[config.mk]
export PLATFORM = ihp-sg13g2
export DESIGN_NAME = result_reducer_bram_flat
export DESIGN_NICKNAME = d
export VERILOG_FILES = /design/src/rtl/result_reducer_bram_if.sv /design/src/rtl/result_reducer_bram.sv /design/src/flat_wrapper.sv
export SDC_FILE = /design/constraint.sdc
export NUM_CORES = 1
export LEC_CHECK = 0
export BUFFER_PORTS_ARGS = -buffer_cell sg13g2_buf_2
export CAP_MARGIN = 40
export CORE_ASPECT_RATIO = 0.7
export CORE_UTILIZATION = 43
export CTS_CLUSTER_SIZE = 6
export DETAILED_ROUTE_END_ITERATION = 6
export PLACE_DENSITY = 0.74
export SYNTH_ARGS = -nofsm -noshare
export SYNTH_HDL_FRONTEND = slang
export SYNTH_SLANG_ARGS = --single-unit
[constraint.sdc]
create_clock -name clk -period 2.6 [get_ports clk]
set_input_delay 0.39 -clock clk [delete_from_list [all_inputs] [get_ports clk]]
set_output_delay 0.39 -clock clk [all_outputs]
set_load 0.05 [all_outputs]
[src/rtl/result_reducer_bram_if.sv]
// Bundles the controller handshake and the BRAM1 read port used by result_reducer_bram.
// The slave modport is the reducer; the master side is the controller/BRAM environment.
interface result_reducer_bram_if #(
  parameter int CNT_BIT   = 31,
  parameter int DWIDTH    = 32,
  parameter int AWIDTH    = 12,
  parameter int RES_WIDTH = 16,
  parameter int ACC_WIDTH = 48
);
  logic                 i_run;
  logic [CNT_BIT-1:0]   i_num_cnt;
  logic                 o_idle;
  logic                 o_busy;
  logic                 o_valid;
  logic                 i_ready;
  logic                 o_done;
  logic [ACC_WIDTH-1:0] o_sum;
  logic [RES_WIDTH-1:0] o_max;
  logic [AWIDTH-1:0]    addr_b1;
  logic                 ce_b1;
  logic                 we_b1;
  logic [DWIDTH-1:0]    q_b1;
  logic [DWIDTH-1:0]    d_b1;

  modport slave (
    input  i_run, i_num_cnt, i_ready, q_b1,
    output o_idle, o_busy, o_valid, o_done, o_sum, o_max, addr_b1, ce_b1, we_b1, d_b1
  );

  modport master (
    output i_run, i_num_cnt, i_ready, q_b1,
    input  o_idle, o_busy, o_valid, o_done, o_sum, o_max, addr_b1, ce_b1, we_b1, d_b1
  );
endinterface

[src/rtl/result_reducer_bram.sv]
// Reads N packed product pairs back from BRAM1, accumulating their sum and maximum,
// then presents {sum, max} to the controller through a valid/ready handshake.
module result_reducer_bram #(
  parameter int CNT_BIT   = 31,
  parameter int DWIDTH    = 32,
  parameter int AWIDTH    = 12,
  parameter int RES_WIDTH = 16,
  parameter int ACC_WIDTH = 48
) (
  input logic                clk,
  input logic                reset_n,
  result_reducer_bram_if.slave bus
);

  typedef enum logic [1:0] {S_IDLE, S_RUN, S_DRAIN, S_DONE} state_t;

  state_t               state_q, state_d;
  logic [CNT_BIT-1:0]   num_cnt_q, num_cnt_d;
  logic [CNT_BIT-1:0]   addr_cnt_q, addr_cnt_d;
  logic                 r_valid_q;
  logic [ACC_WIDTH-1:0] acc_q, acc_d;
  logic [RES_WIDTH-1:0] max_q, max_d;

  logic [RES_WIDTH-1:0] lo, hi, pair_max;
  logic                 ce;

  assign lo       = bus.q_b1[RES_WIDTH-1:0];
  assign hi       = bus.q_b1[DWIDTH-1:RES_WIDTH];
  assign pair_max = (lo > hi) ? lo : hi;
  assign ce       = (state_q == S_RUN);

  // NOTE: every combinational output gets a default first so no path leaves it unassigned (no latch).
  always_comb begin
    state_d    = state_q;
    num_cnt_d  = num_cnt_q;
    addr_cnt_d = addr_cnt_q;
    acc_d      = acc_q;
    max_d      = max_q;

    // Read data lands one cycle after its address, including the word issued on the last S_RUN cycle.
    if (r_valid_q) begin
      acc_d = acc_q + ACC_WIDTH'(lo) + ACC_WIDTH'(hi);
      if (pair_max > max_q) max_d = pair_max;
    end

    unique case (state_q)
      S_IDLE: begin
        if (bus.i_run) begin
          num_cnt_d  = bus.i_num_cnt;
          addr_cnt_d = '0;
          acc_d      = '0;
          max_d      = '0;
          state_d    = (bus.i_num_cnt == '0) ? S_DONE : S_RUN;
        end
      end
      S_RUN: begin
        if (addr_cnt_q == num_cnt_q - CNT_BIT'(1)) begin
          addr_cnt_d = '0;
          state_d    = S_DRAIN;
        end else begin
          addr_cnt_d = addr_cnt_q + CNT_BIT'(1);
        end
      end
      S_DRAIN: state_d = S_DONE;
      S_DONE:  if (bus.i_ready) state_d = S_IDLE;
      default: state_d = S_IDLE;
    endcase
  end

  // NOTE: state uses non-blocking assignments and an asynchronous active-low reset.
  always_ff @(posedge clk or negedge reset_n) begin
    if (!reset_n) begin
      state_q    <= S_IDLE;
      num_cnt_q  <= '0;
      addr_cnt_q <= '0;
      r_valid_q  <= 1'b0;
      acc_q      <= '0;
      max_q      <= '0;
    end else begin
      state_q    <= state_d;
      num_cnt_q  <= num_cnt_d;
      addr_cnt_q <= addr_cnt_d;
      r_valid_q  <= ce;
      acc_q      <= acc_d;
      max_q      <= max_d;
    end
  end

  assign bus.o_idle  = (state_q == S_IDLE);
  assign bus.o_busy  = (state_q == S_RUN) || (state_q == S_DRAIN);
  assign bus.o_valid = (state_q == S_DONE);
  assign bus.o_done  = bus.o_valid & bus.i_ready;
  assign bus.o_sum   = acc_q;
  assign bus.o_max   = max_q;
  assign bus.addr_b1 = addr_cnt_q[AWIDTH-1:0];
  assign bus.ce_b1   = ce;
  assign bus.we_b1   = 1'b0;
  assign bus.d_b1    = '0;

endmodule

[src/flat_wrapper.sv]
// flat-port wrapper written by rule: the top's interface ports become plain ports
module result_reducer_bram_flat 
#(
  parameter int CNT_BIT   = 31,
  parameter int DWIDTH    = 32,
  parameter int AWIDTH    = 12,
  parameter int RES_WIDTH = 16,
  parameter int ACC_WIDTH = 48
)
  (clk, reset_n, bus_i_run, bus_i_num_cnt, bus_i_ready, bus_q_b1, bus_o_idle, bus_o_busy, bus_o_valid, bus_o_done, bus_o_sum, bus_o_max, bus_addr_b1, bus_ce_b1, bus_we_b1, bus_d_b1);
  result_reducer_bram_if #(.CNT_BIT(CNT_BIT), .DWIDTH(DWIDTH), .AWIDTH(AWIDTH), .RES_WIDTH(RES_WIDTH), .ACC_WIDTH(ACC_WIDTH)) bus_i ();
  input logic clk;
  input logic reset_n;
  input wire logic [$bits(bus_i.i_run)-1:0] bus_i_run;
  input wire logic [$bits(bus_i.i_num_cnt)-1:0] bus_i_num_cnt;
  input wire logic [$bits(bus_i.i_ready)-1:0] bus_i_ready;
  input wire logic [$bits(bus_i.q_b1)-1:0] bus_q_b1;
  output wire logic [$bits(bus_i.o_idle)-1:0] bus_o_idle;
  output wire logic [$bits(bus_i.o_busy)-1:0] bus_o_busy;
  output wire logic [$bits(bus_i.o_valid)-1:0] bus_o_valid;
  output wire logic [$bits(bus_i.o_done)-1:0] bus_o_done;
  output wire logic [$bits(bus_i.o_sum)-1:0] bus_o_sum;
  output wire logic [$bits(bus_i.o_max)-1:0] bus_o_max;
  output wire logic [$bits(bus_i.addr_b1)-1:0] bus_addr_b1;
  output wire logic [$bits(bus_i.ce_b1)-1:0] bus_ce_b1;
  output wire logic [$bits(bus_i.we_b1)-1:0] bus_we_b1;
  output wire logic [$bits(bus_i.d_b1)-1:0] bus_d_b1;
  assign bus_i.i_run = bus_i_run;
  assign bus_i.i_num_cnt = bus_i_num_cnt;
  assign bus_i.i_ready = bus_i_ready;
  assign bus_i.q_b1 = bus_q_b1;
  assign bus_o_idle = bus_i.o_idle;
  assign bus_o_busy = bus_i.o_busy;
  assign bus_o_valid = bus_i.o_valid;
  assign bus_o_done = bus_i.o_done;
  assign bus_o_sum = bus_i.o_sum;
  assign bus_o_max = bus_i.o_max;
  assign bus_addr_b1 = bus_i.addr_b1;
  assign bus_ce_b1 = bus_i.ce_b1;
  assign bus_we_b1 = bus_i.we_b1;
  assign bus_d_b1 = bus_i.d_b1;
  result_reducer_bram #(.CNT_BIT(CNT_BIT), .DWIDTH(DWIDTH), .AWIDTH(AWIDTH), .RES_WIDTH(RES_WIDTH), .ACC_WIDTH(ACC_WIDTH)) u_core (.clk(clk), .reset_n(reset_n), .bus(bus_i));
endmodule
* Word-level counts from Yosys, hierarchy flattened *
Cells that the tools add are included.
Widths: inputs -> output; s select.

storage, ports and cells
  flip-flop bits (word level) = 129
  logic and storage cells = 43
  output and inout bits = 114

operators by class
  equality and inequality tests = 7
  add/sub/neg operators = 4
  mux-type cells = 16
  reduce and logical (&&, ||, !) cells = 7
  bitwise logic cells = 1
  order comparisons = 2

operators by type and width
  cell                   count
  $mux 48                3
  $add 48x16->48         2
  $mux 16                5
  $mux 31                2
  $pmux 31 s2            1
  $gt 16x16->1           2
  $add 31x1->31 const B  1
  $eq 31x31->1           1
  $logic_not 31->1       1
  $sub 31x1->31 const B  1
  $mux 2                 4
  $pmux 2 s4             1
  $ne 2x2->1 const B     3
  $eq 2x2->1 const B     2
  $reduce_and 2->1       2
  $reduce_and 3->1       1
  $eq 2x1->1 const B     1
  $logic_not 2->1        1
  $reduce_bool 2->1      1
  $and 1x1->1            1
  $logic_or 1x1->1       1

* Depth between registers and ports, before layout *
Gate-level depths: netlist of the first run.

  depth after elaboration = 7
  depth in mapped cells = 19

* Worst setup path before layout of the first run *
OpenSTA, ideal clock, no wires.

  path kind = input to register
  start point = input bus_q_b1[2]
  end point = register u_core.acc_q[47], in the netlist u_core.bus.o_sum[47]
  required time = 2.482 ns
  setup time = 0.118 ns
  stages on the path = 17
  buffers on the path = 5
  arrival = 2.449 ns
  slack = 0.034 ns
  cell sequence = buf_2 -> xnor2_1 -> xor2_1 -> o21ai_1 -> a21oi_1 -> or4_1 -> and2_1 -> buf_1 -> o21ai_1 -> buf_2 -> o21ai_1 -> buf_4 -> or4_1 -> buf_4 -> a21oi_2 -> nand4_1 -> mux2_1

on the way
  longest elaborated chain between the ends = 5

RTL lines
  item                              RTL line                   RTL
  start: declaration                flat_wrapper.sv:17         input wire logic [$bits(bus_i.q_b1)-1:0] bus_q_b1;
  $add 48x16->48 (*) (2 in series)  result_reducer_bram.sv:42  acc_d = acc_q + ACC_WIDTH'(lo) + ACC_WIDTH'(hi);
  $mux 48 (*)                       result_reducer_bram.sv:41  if (r_valid_q) begin
  $mux 48                           result_reducer_bram.sv:48  if (bus.i_run) begin
  $mux 48 (*)                       result_reducer_bram.sv:46  unique case (state_q)
  net u_core.acc_d[47]              result_reducer_bram.sv:21  logic [ACC_WIDTH-1:0] acc_q, acc_d;
  end signal: assignment            result_reducer_bram.sv:77  acc_q <= '0;
  end signal: assignment            result_reducer_bram.sv:84  acc_q <= acc_d;
  end: declaration                  result_reducer_bram.sv:21

The timed path passes the listed nets; every way through them passes the cells marked *.
A chain may end at the register's enable or synchronous reset.

* Worst setup path after layout of the first run *
  start point = register u_core.num_cnt_q[3]
  end point = register u_core.addr_cnt_q[13]

on the way
  longest elaborated chain between the ends = 4

RTL lines
  item                      RTL line                   RTL
  start: declaration        result_reducer_bram.sv:18  logic [CNT_BIT-1:0] num_cnt_q, num_cnt_d;
  start signal: assignment  result_reducer_bram.sv:81  num_cnt_q <= num_cnt_d;
  $sub 31x1->31             result_reducer_bram.sv:57  if (addr_cnt_q == num_cnt_q - CNT_BIT'(1)) begin
  $eq 31x31->1              result_reducer_bram.sv:57
  $mux 31                   result_reducer_bram.sv:57
  $pmux 31 s2               result_reducer_bram.sv:46
  end signal: assignment    result_reducer_bram.sv:82  addr_cnt_q <= addr_cnt_d;
  end: declaration          result_reducer_bram.sv:19  logic [CNT_BIT-1:0] addr_cnt_q, addr_cnt_d;

No other way between the ends.

==> results of run 1 <==
routing by layer:
metal	global-route usage, %	vias to the layer above
Metal3	17.47	344
Metal2	22.11	4698
Metal4	0.2979	0
Metal1	-	5321
Metal5	0	-
worst max-delay path, delay by kind of cell, from the launching register on:
kind	cells	cell delay (ns)
AO/OA/AOI/OAI	1	0.22
flip-flops	1	0.21
buffers and inverters	3	0.47
AND/OR/NAND/NOR	10	1.48
what timing repair did:
item / in CTS / in global routing
setup endpoints to repair: 1 / 45
pin swaps: 1 / 4
gates resized for setup: 0 / 3
hold endpoints to repair: 0 / 0
setup buffers: 0 / 5
cells in the final DEF (no fill, tap or decap), types with 21 or more instances in the layout:
cell type and instances:
nor4_1 21, nand2_1 94, and2_1 51, xor2_1 45
buf_1 201, dfrbpq_1 129, buf_8 38, inv_1 57
nand3_1 51, o21ai_1 92, nand4_1 30, nand2b_1 41
nor2_1 132, or3_1 22, xnor2_1 74, buf_2 172
a21oi_1 105, nor2b_1 28, tielo 33, nor3_1 30
mux2_1 78
sequential cells by signal, indices dropped and copies added, names as in the netlist:
signal and flops:
u_core.addr_cnt_q 31, u_core.bus.o_max 16, u_core.bus.o_sum 48, u_core.num_cnt_q 31, u_core.r_valid_q 1, u_core.state_q 2
cell families (layout without fill, tap and decap cells):
group                  count (synthesis)  in the layout  synth area share, %
AND/OR/NAND/NOR                      583            583                28.06
AO/OA/AOI/OAI                        250            250                12.99
buffers and inverters                214            488                9.013
flip-flops                           129            129                33.33
XOR/XNOR                             119            119                9.109
multiplexers                          78             78                7.463
other                                  1             33              0.03827
per-stage QoR:
| stage | hold WS (ns) | TNS, ns | util [%] | instances | power [mW] |
|---|---|---|---|---|---|
| after floorplan | 0.2870 | 0 | - | 1406 | 5.780 |
| after global placement | 0.3056 | -1.652 | 48.13 | 1625 | 6.559 |
| after detailed placement | 0.3193 | -4.809 | 48.13 | 1625 | 6.664 |
| after CTS | 0.1929 | 0 | 51.59 | 1675 | 9.261 |
| after global routing | 0.1861 | -0.6946 | 51.71 | 1680 | 9.743 |
| final | 0.2138 | 0 | 51.71 | 1680 | 9.293 |
path summary, 6_finish.rpt:
check                                   endpoint  slack, ns
min in group asynchronous  u_core.addr_cnt_q[11]       0.28
max reg2reg                u_core.addr_cnt_q[13]        0.1
min reg2reg                u_core.addr_cnt_q[28]       0.33
max                        u_core.addr_cnt_q[13]        0.1
min                          u_core.num_cnt_q[4]       0.21
max in group asynchronous   u_core.bus.o_sum[28]       1.55
where the power goes:
part / switching (mW) / internal [mW] / total (mW)
Clock: 0.765 / 1.82 / 2.59
Sequential: 0.264 / 3.12 / 3.38
Combinational: 2.00 / 1.32 / 3.32
Total: 3.03 / 6.26 / 9.29
cell type report:
type	instances	area share, %
inverters	56	1.353
multi-input cells	1030	48.51
repair buffers	382	14.32
clock inverters	1	0.02416
flip-flops and latches	129	28.05
clock buffers	49	6.677
tie cells	33	1.063
==> out/results.ini, run 1 <==
[status]
status = finished with violations
violations = max-fanout violations

[cells_and_area]
seq_area_um2 = 6320
fin_nets = 1748
antennaDiodeCount = 0
multi_input_area_um2 = 10930
drive_above_1_share_pct = 15.54
final_cell_area_um2 = 22530
area_growth_syn_to_layout_pct = 18.79
n_fill_cell = 2543

[sta]
fin_skew_ns = 0.009053
setup_viol = 0
period_needed_ns = 2.504
setup_slack_ns = 0.09581
timing.fmax_ghz = 0.3993
slew_viol_final = 0
worst_slew_pin_slew_ns = 0.3563
slew_headroom_pct = 85.79
rsz0062_at_grt = true
fin_crit_sh_pct = 96.31
drv_fanout = 1
hold_viol = 0

[die]
die_area_um2 = 60260
rows = 46
initial_utilization_pct = 43.53
taps = 0
core_area_um2 = 43570
die_x_um = 286.0
fp.dieH_um = 210.7
ios = 181

[setup_path]
rr_worst_depth = 14
slowest_stage = a221oi_1
cp_slowest_stage_delay_ns = 0.22
worstSetupPathType = reg -> reg
cp-start-kind = register
path_cells = nor4_2, nand4_1, buf_1, nor4_2, buf_2, nand2_1, or3_1, a221oi_1, nand4_1, nor3_2, nor2b_2, nor2b_2, buf_4, nor2_2
crit_start = u_core.num_cnt_q[3]
setup.worst_path.end_class = register
cp.arrival_ns = 2.75
cp_max_fo = 8
r2r_start = u_core.num_cnt_q[3]
cp.required_ns = 2.85

[clocking]
cts_root_buffer = buf_8
cts_max_level = 5
path_clk_slew_ns = 0.02
clockBufferDepth = 3
clkSinkCount = 129
ctsHoldBuffers = 0
cts_tree = done
cts_buffers = 49
clk_latency_ns = 0.37

[route]
vias_per_cell = 6.168
drc = 0
wl_per_cell_um = 27.50
wl_metal2_um = 22360
routed-wl-metal4_um = 1924
top_layer = Metal4
finalWirelength_um = 46200
vias = 10360
drt_iter0_drc = 635
metal3_wirelength_um = 21920
drt-pass1-iter-count = 4
antenna_left = 0

[placement]
dpl_worst_slack_ns = -0.2629
place.gp.congestion = 0.5440
place_hpwl_um = 37520
post_dp_cell_area_um2 = 20970
io_buffer_count = 147

[global_routing]
grt_max_degree = 17
grt_pass1_vias = 10580
grt-ovfl-total = 0
grt_pass1_wl_um = 70650
gr-usage-all-layers_pct = 9.876
antenna_found_initial = 0

[synthesis]
synthTopCellsByCount = 132 x nor2_1, 129 x dfrbpq_1, 125 x buf_1, 105 x a21oi_1, 94 x nand2_1
synth_ff_type = dfrbpq_1
ys_seq_elements = 129
syn_area_um2 = 18960
yosysUniqueCellTypes = 36
yosys.area.top_type = dfrbpq_1
ys_seq_area_share_pct = 33.33
synth.top_cell.area_share_pct = 33.33
syn_avg_cell_area_um2 = 13.80
synth.top_cells.by_area = dfrbpq_1 33%, mux2_1 7.5%, xnor2_1 5.7%
synth.most_common_cell = nor2_1
synthCells = 1374
ys_warn_count = 1

[pwr]
p_leak_nw = 1441
p_per_area_nw_per_um2 = 412.5
ir_worst_vdd_mv = 9.648

[worst_hold_path]
hold_class = in -> reg
min_from = bus_i_num_cnt[4]
whs_path_depth = 3

[job]
drv_cap = 0

No activity file was read; power rests on OpenSTA's default activity.
==> run 2: changes to the inputs <==
--- a/config.mk
+++ b/config.mk
@@ -8,10 +8,10 @@
 export BUFFER_PORTS_ARGS = -buffer_cell sg13g2_buf_2
 export CAP_MARGIN = 40
 export CORE_ASPECT_RATIO = 0.7
-export CORE_UTILIZATION = 43
+export CORE_UTILIZATION = 53
 export CTS_CLUSTER_SIZE = 6
 export DETAILED_ROUTE_END_ITERATION = 6
-export PLACE_DENSITY = 0.74
+export PLACE_DENSITY = 0.87
 export SYNTH_ARGS = -nofsm -noshare
 export SYNTH_HDL_FRONTEND = slang
 export SYNTH_SLANG_ARGS = --single-unit
==> run 2 against run 1 <==
  * The run still ends with max-fanout violations unresolved
  * Worst hold slack worse by 0.024 ns
  * Register-to-register slack better by 0.08 ns
  * First-iteration DRC count up 16%
  * Power down 0.76%
  * Cell count down 1.4%
  * Routed wire length down 2.6%
  * Utilization up 12 points
  * Non-clock buffer count down 23
  * Sequential power about the same
  * Critical path type is now in -> reg
==> out/results.ini, run 2 (synthesis gave the netlist of run 1 again) <==
[cells_and_area]
antennaDiodeCount = 0
fin_nets = 1725
largest_reg_flops = 48
final_common_cell = buf_1
drive_above_1_share_pct = 15.33
n_fill_cell = 1749
area_growth_syn_to_layout_pct = 17.88
final_cell_mix = 186 x buf_1, 162 x buf_2, 132 x nor2_1, 129 x dfrbpq_1, 105 x a21oi_1

[worst_hold_path]
hold_class = in -> reg
whs_path_depth = 3
min_from = bus_i_num_cnt[4]
holdPathEnd = u_core.num_cnt_q[4]

[die]
core_area_um2 = 34960
die_area_um2 = 50460
fp.dieH_um = 193.3
ios = 181
taps = 0
rows = 41
initial_utilization_pct = 54.24
die_x_um = 261.1

[setup_path]
rr_worst_depth = 13
ff2ff_setup_slack_ns = 0.18
cp.required_ns = 2.84
cp.arrival_ns = 2.71
worstSetupPathType = in -> reg
reg2reg_to = u_core.bus.o_sum[45]
setup.worst_path.end_class = register
cp_max_fo = 8
r2r_start = u_core.bus.o_sum[27]
cp-start-kind = input port

[route]
drt-pass1-iter-count = 5
vias_per_cell = 6.384
drt_iter0_drc = 737
drc = 0
vias = 10580
antenna_left = 0
wl_per_cell_um = 27.17
finalWirelength_um = 45020

[pwr]
p_sw_mw = 2.987
pwr-share-comb_pct = 35.4
p_int_mw = 6.234
ir_worst_vdd_mv = 11.31
sequentialPowerShare_pct = 36.7
p_per_area_nw_per_um2 = 412.5
power_switching_share_pct = 32.39
p_clk_share_pct = 27.9
p_leak_nw = 940.7

[sta]
worst_slew_pin_slew_ns = 0.3202
drv_fanout = 1
timing.fmax_ghz = 0.4038
fin_skew_ns = 0.007911
hold_viol = 0
fin_crit_sh_pct = 95.24
slew_viol_final = 0
setup_viol = 0
setup_tns_ns = 0
slew_headroom_pct = 87.23
period_needed_ns = 2.476
hold_ws_ns = 0.1898

[global_routing]
gr-usage-all-layers_pct = 11.49
grt_max_degree = 17
grt_pass1_vias = 10480
grt_pass1_wl_um = 69010
antenna_found_initial = 0
grt-ovfl-total = 0

[status]
status = finished with violations
violations = max-fanout violations

[placement]
place_hpwl_um = 36000
io_buffer_count = 147
place.gp.congestion = 0.5387

[clocking]
cts_buffers = 49
clk_latency_ns = 0.36
clkSinkCount = 129
cts_max_level = 5
cts_root_buffer = buf_8
path_clk_slew_ns = 0.03
clockBufferDepth = 3
cts_tree = done

[job]
drv_cap = 0

[run 2: cell types whose count changed in the layout (fill, tap and decap cells not counted)]
cell    change
buf_1      -15
buf_16      -1
buf_2      -10
buf_4       +1
buf_8       +2
nor4_1      -1
nor4_2      +1
[run 2: worst max path at each step]
| stage | from | end | slack, ns | depth (start not counted) |
|---|---|---|---|---|
| floorplan | bus_q_b1[2] | u_core.bus.o_sum[47] | 0.03 | 17 |
| finish | bus_q_b1[19] | u_core.bus.o_max[4] | 0.12 | 15 |
| global placement | bus_q_b1[3] | u_core.bus.o_max[14] | -0.10 | 15 |
| CTS | u_core.num_cnt_q[0] | u_core.addr_cnt_q[14] | 0.05 | 14 |
| detailed placement | bus_q_b1[3] | u_core.bus.o_max[9] | -0.26 | 15 |
| global route | bus_q_b1[19] | u_core.bus.o_max[4] | -0.004 | 15 |
[run 2: what timing repair did]
item | 4_1_cts | 5_1_grt
pin swaps | 1 | 9
endpoints found under the setup margin | 1 | 45
hold buffers | 0 | 0
setup buffers | 1 | 9
resized for setup | 0 | 2
[run 2: routing by layer]
metal | routed length, um | vias up | track usage [%] | share of wire, %
Metal3 | 20590 | 420 | 18.79 | 46
Metal5 | 14 | - | 0 | 0.031
Metal4 | 2185 | 3 | 0.3095 | 4.9
Metal2 | 22230 | 4882 | 27.94 | 49
Metal1 | - | 5274 | - | -
[run 2: layout make-up]
type | instances | area (um^2) | share of cell area [%]
inverter | 56 | 304.8 | 1.364
clock buffer | 49 | 1504 | 6.728
sequential | 129 | 6320 | 28.27
clock inverter | 1 | 5.443 | 0.02435
tie | 33 | 239.5 | 1.071
timing repair buffer | 359 | 3043 | 13.61
multi-input combinational | 1030 | 10940 | 48.93
[run 2: critical path: stages]
cell and delay [ns]:
buf_2 0.07, xnor2_1 0.15, and3_1 0.12, a221oi_1 0.22, a221oi_1 0.18, nor4_2 0.16
buf_2 0.12, mux2_1 0.18, xnor2_1 0.11, nand4_1 0.17, nor3_2 0.14, a221oi_1 0.11
a221oi_1 0.23, buf_4 0.20, mux2_1 0.17
[run 2: through the flow]
| step | utilization, % | cell area [um^2] | instances | total power [mW] | setup WS (ns) |
|---|---|---|---|---|---|
| global placement | 59.29 | 20730 | 1597 | 6.449 | -0.1034 |
| finish | 63.94 | 22360 | 1657 | 9.222 | 0.1238 |
| global route | 63.94 | 22360 | 1657 | 9.635 | -0.004234 |
| detailed placement | 59.29 | 20730 | 1597 | 6.595 | -0.2616 |
| CTS | 63.64 | 22250 | 1648 | 9.179 | 0.04875 |
| floorplan | - | 19200 | 1406 | 5.780 | 0.03358 |
[run 2: power by group through the flow]
stage,Clock (mW),Combinational (mW),Sequential (mW)
global placement,0,3.07,3.38
floorplan,0,2.03,3.75
detailed placement,0,3.20,3.40
global route,2.68,3.54,3.42
CTS,2.58,3.22,3.38
finish,2.57,3.27,3.38
==> run 3: changes to the inputs <==
--- a/config.mk
+++ b/config.mk
@@ -7,8 +7,10 @@
 export LEC_CHECK = 0
 export BUFFER_PORTS_ARGS = -buffer_cell sg13g2_buf_2
 export CAP_MARGIN = 40
+export CELL_PAD_IN_SITES_DETAIL_PLACEMENT = 1
+export CELL_PAD_IN_SITES_GLOBAL_PLACEMENT = 1
 export CORE_ASPECT_RATIO = 0.7
-export CORE_UTILIZATION = 53
+export CORE_UTILIZATION = 41
 export CTS_CLUSTER_SIZE = 6
 export DETAILED_ROUTE_END_ITERATION = 6
 export PLACE_DENSITY = 0.87
==> run 3 against run 2 <==
  * The run still ends with max-fanout violations unresolved
  * Global-route usage down 0.74 points
  * Count of clock-buffer cells in the layout unchanged
  * Setup slack worse by 0.080 ns
  * Via count up 0.98%
  * Worst hold slack better by 0.023 ns
  * Die area up 24%
  * Maximum frequency down 3.1%
  * Clock skew about the same
  * Final area up 0.75%
  * First-iteration DRC count down 19%
  * Clock power about the same
==> out/results.ini, run 3 (synthesis gave the netlist of run 1 again) <==
[status]
status = finished with violations
violations = max-fanout violations

[pwr]
ir_worst_vdd_mv = 10.55
p_leak_nw = 1390
p_per_area_nw_per_um2 = 419.6

[cells_and_area]
multi_input_area_um2 = 10960
antennaDiodeCount = 0
seq_area_um2 = 6320
fin_nets = 1737
largest_reg_flops = 48
final_cell_mix = 192 x buf_1, 165 x buf_2, 131 x nor2_1, 129 x dfrbpq_1, 103 x a21oi_1
drive_above_1_share_pct = 15.88
n_fill_cell = 3298
final_common_cell = buf_1
area_growth_syn_to_layout_pct = 18.76
layout.cells.non_filler = 1669

[route]
vias = 10680
finalWirelength_um = 52530
wl_per_cell_um = 31.48
vias_per_cell = 6.401
drt_iter0_drc = 596
drc = 0
drt-pass1-iter-count = 5
antenna_left = 0

[clocking]
path_clk_slew_ns = 0.02
cts_max_level = 5
clockBufferDepth = 3
cts_buffers = 49
cts_tree = done
cts_root_buffer = buf_8
ctsHoldBuffers = 0
clk_latency_ns = 0.37
clkSinkCount = 129

[worst_hold_path]
holdPathEnd = u_core.num_cnt_q[4]
min_from = bus_i_num_cnt[4]
hold_class = in -> reg
whs_path_depth = 3

[setup_path]
path_common_cell = buf_2
slowest_stage = a221oi_1
cp_max_fo = 5
r2r_start = u_core.num_cnt_q[3]
critPathBufInv = 7
ff2ff_setup_slack_ns = 0.07
reg2reg_to = u_core.addr_cnt_q[5]
setup.worst_path.end_class = register
worstSetupPathType = in -> reg
cpLargestDelayFamily = simple AND/OR/NAND/NOR gates
cp_slowest_stage_delay_ns = 0.20
rr_worst_depth = 16
cp-start-kind = input port
cp.arrival_ns = 2.80
path_cells = buf_2, buf_1, nand2b_1, a21oi_1, o21ai_1, nand3_1, buf_2, nor2_2, buf_2, buf_2, nand3_1, nand3_1, nand4_1, nor3_2, a221oi_1, a221oi_1, buf_2, buf_4, mux2_1
cp.required_ns = 2.84

[die]
rows = 47
die_area_um2 = 62770
fp.dieH_um = 214.9
initial_utilization_pct = 41.64
core_area_um2 = 45540
ios = 181
die_x_um = 292.1
taps = 0

[sta]
hold_ws_ns = 0.2123
fin_skew_ns = 0.007709
hold_viol = 0
setup_viol = 0
worst_slew_pin_slew_ns = 0.4398
period_needed_ns = 2.557
slew_viol_final = 0
slew_headroom_pct = 82.46
fin_crit_sh_pct = 98.33
timing.fmax_ghz = 0.3912
drv_fanout = 1

[job]
drv_cap = 0

[placement]
placed_cells = 1605
io_buffer_count = 147
place.gp.congestion = 0.5287
place_hpwl_um = 41520

[global_routing]
antenna_found_initial = 0
grt-ovfl-total = 0
gr-usage-all-layers_pct = 10.74
grt_pass1_wl_um = 79500
grt_pass1_vias = 11120
grt_max_degree = 17

==> run 3: worst register-to-register path, delay by kind of cell, from the launching register on <==
family                 cells  stage delay, ns
XOR/XNOR                   1            0.10
buffers and inverters      4            0.49
multiplexers               1            0.14
AO/OA/AOI/OAI              1            0.07
flip-flops                 1            0.22
AND/OR/NAND/NOR            9            1.40
==> run 3: worst max-delay path by stage <==
stage | start | endpoint | cells after the start
after global placement | bus_q_b1[18] | u_core.bus.o_max[2] | 15
after CTS | bus_q_b1[28] | u_core.bus.o_max[3] | 18
final | bus_q_b1[28] | u_core.bus.o_max[9] | 19
after global routing | u_core.num_cnt_q[1] | u_core.addr_cnt_q[9] | 16
after floorplan | bus_q_b1[2] | u_core.bus.o_sum[47] | 17
after detailed placement | bus_q_b1[28] | u_core.bus.o_max[3] | 18
==> run 3: metal layers <==
| layer | GRT usage [%] | vias to the layer above | routed length (um) |
|---|---|---|---|
| Metal1 | - | 5289 | - |
| Metal2 | 26.73 | 5114 | 27750 |
| Metal3 | 17.04 | 280 | 22910 |
| Metal4 | 0.2719 | 0 | 1873 |
| Metal5 | 0 | - | 0 |
==> run 3: area by class of cell <==
type | instances | area share (%)
Timing Repair Buffer | 371 | 14.14
Sequential cell | 129 | 28.06
Tie cell | 33 | 1.063
Clock inverter | 1 | 0.02417
Clock buffer | 49 | 6.679
Multi-Input combinational cell | 1030 | 48.68
Inverter | 56 | 1.353
==> run 3: where the power goes <==
| group | total (mW) | switching, mW | internal, mW |
|---|---|---|---|
| Sequential | 3.39 | 0.267 | 3.12 |
| Combinational | 3.47 | 2.11 | 1.36 |
| Clock | 2.59 | 0.770 | 1.82 |
| Total | 9.45 | 3.15 | 6.30 |
==> run 3: repair_timing <==
item | 4_1_cts | 5_1_grt
pin swaps | 1 | 15
gates resized for setup | 3 | 16
setup endpoints to repair | 17 | 62
setup buffers | 0 | 15
==> run 3: stage by stage <==
stage	setup WS (ns)	setup TNS [ns]	instance area (um^2)	util, %	power, mW
finish	0.04343	0	22520	49.46	9.450
global route	-0.07008	-1.235	22520	49.46	9.895
CTS	0.02072	0	22320	49.02	9.362
detailed placement	-0.4549	-10.56	20810	45.69	6.750
global placement	-0.1650	-3.687	20810	45.69	6.564
floorplan	0.03358	0	19200	-	5.780
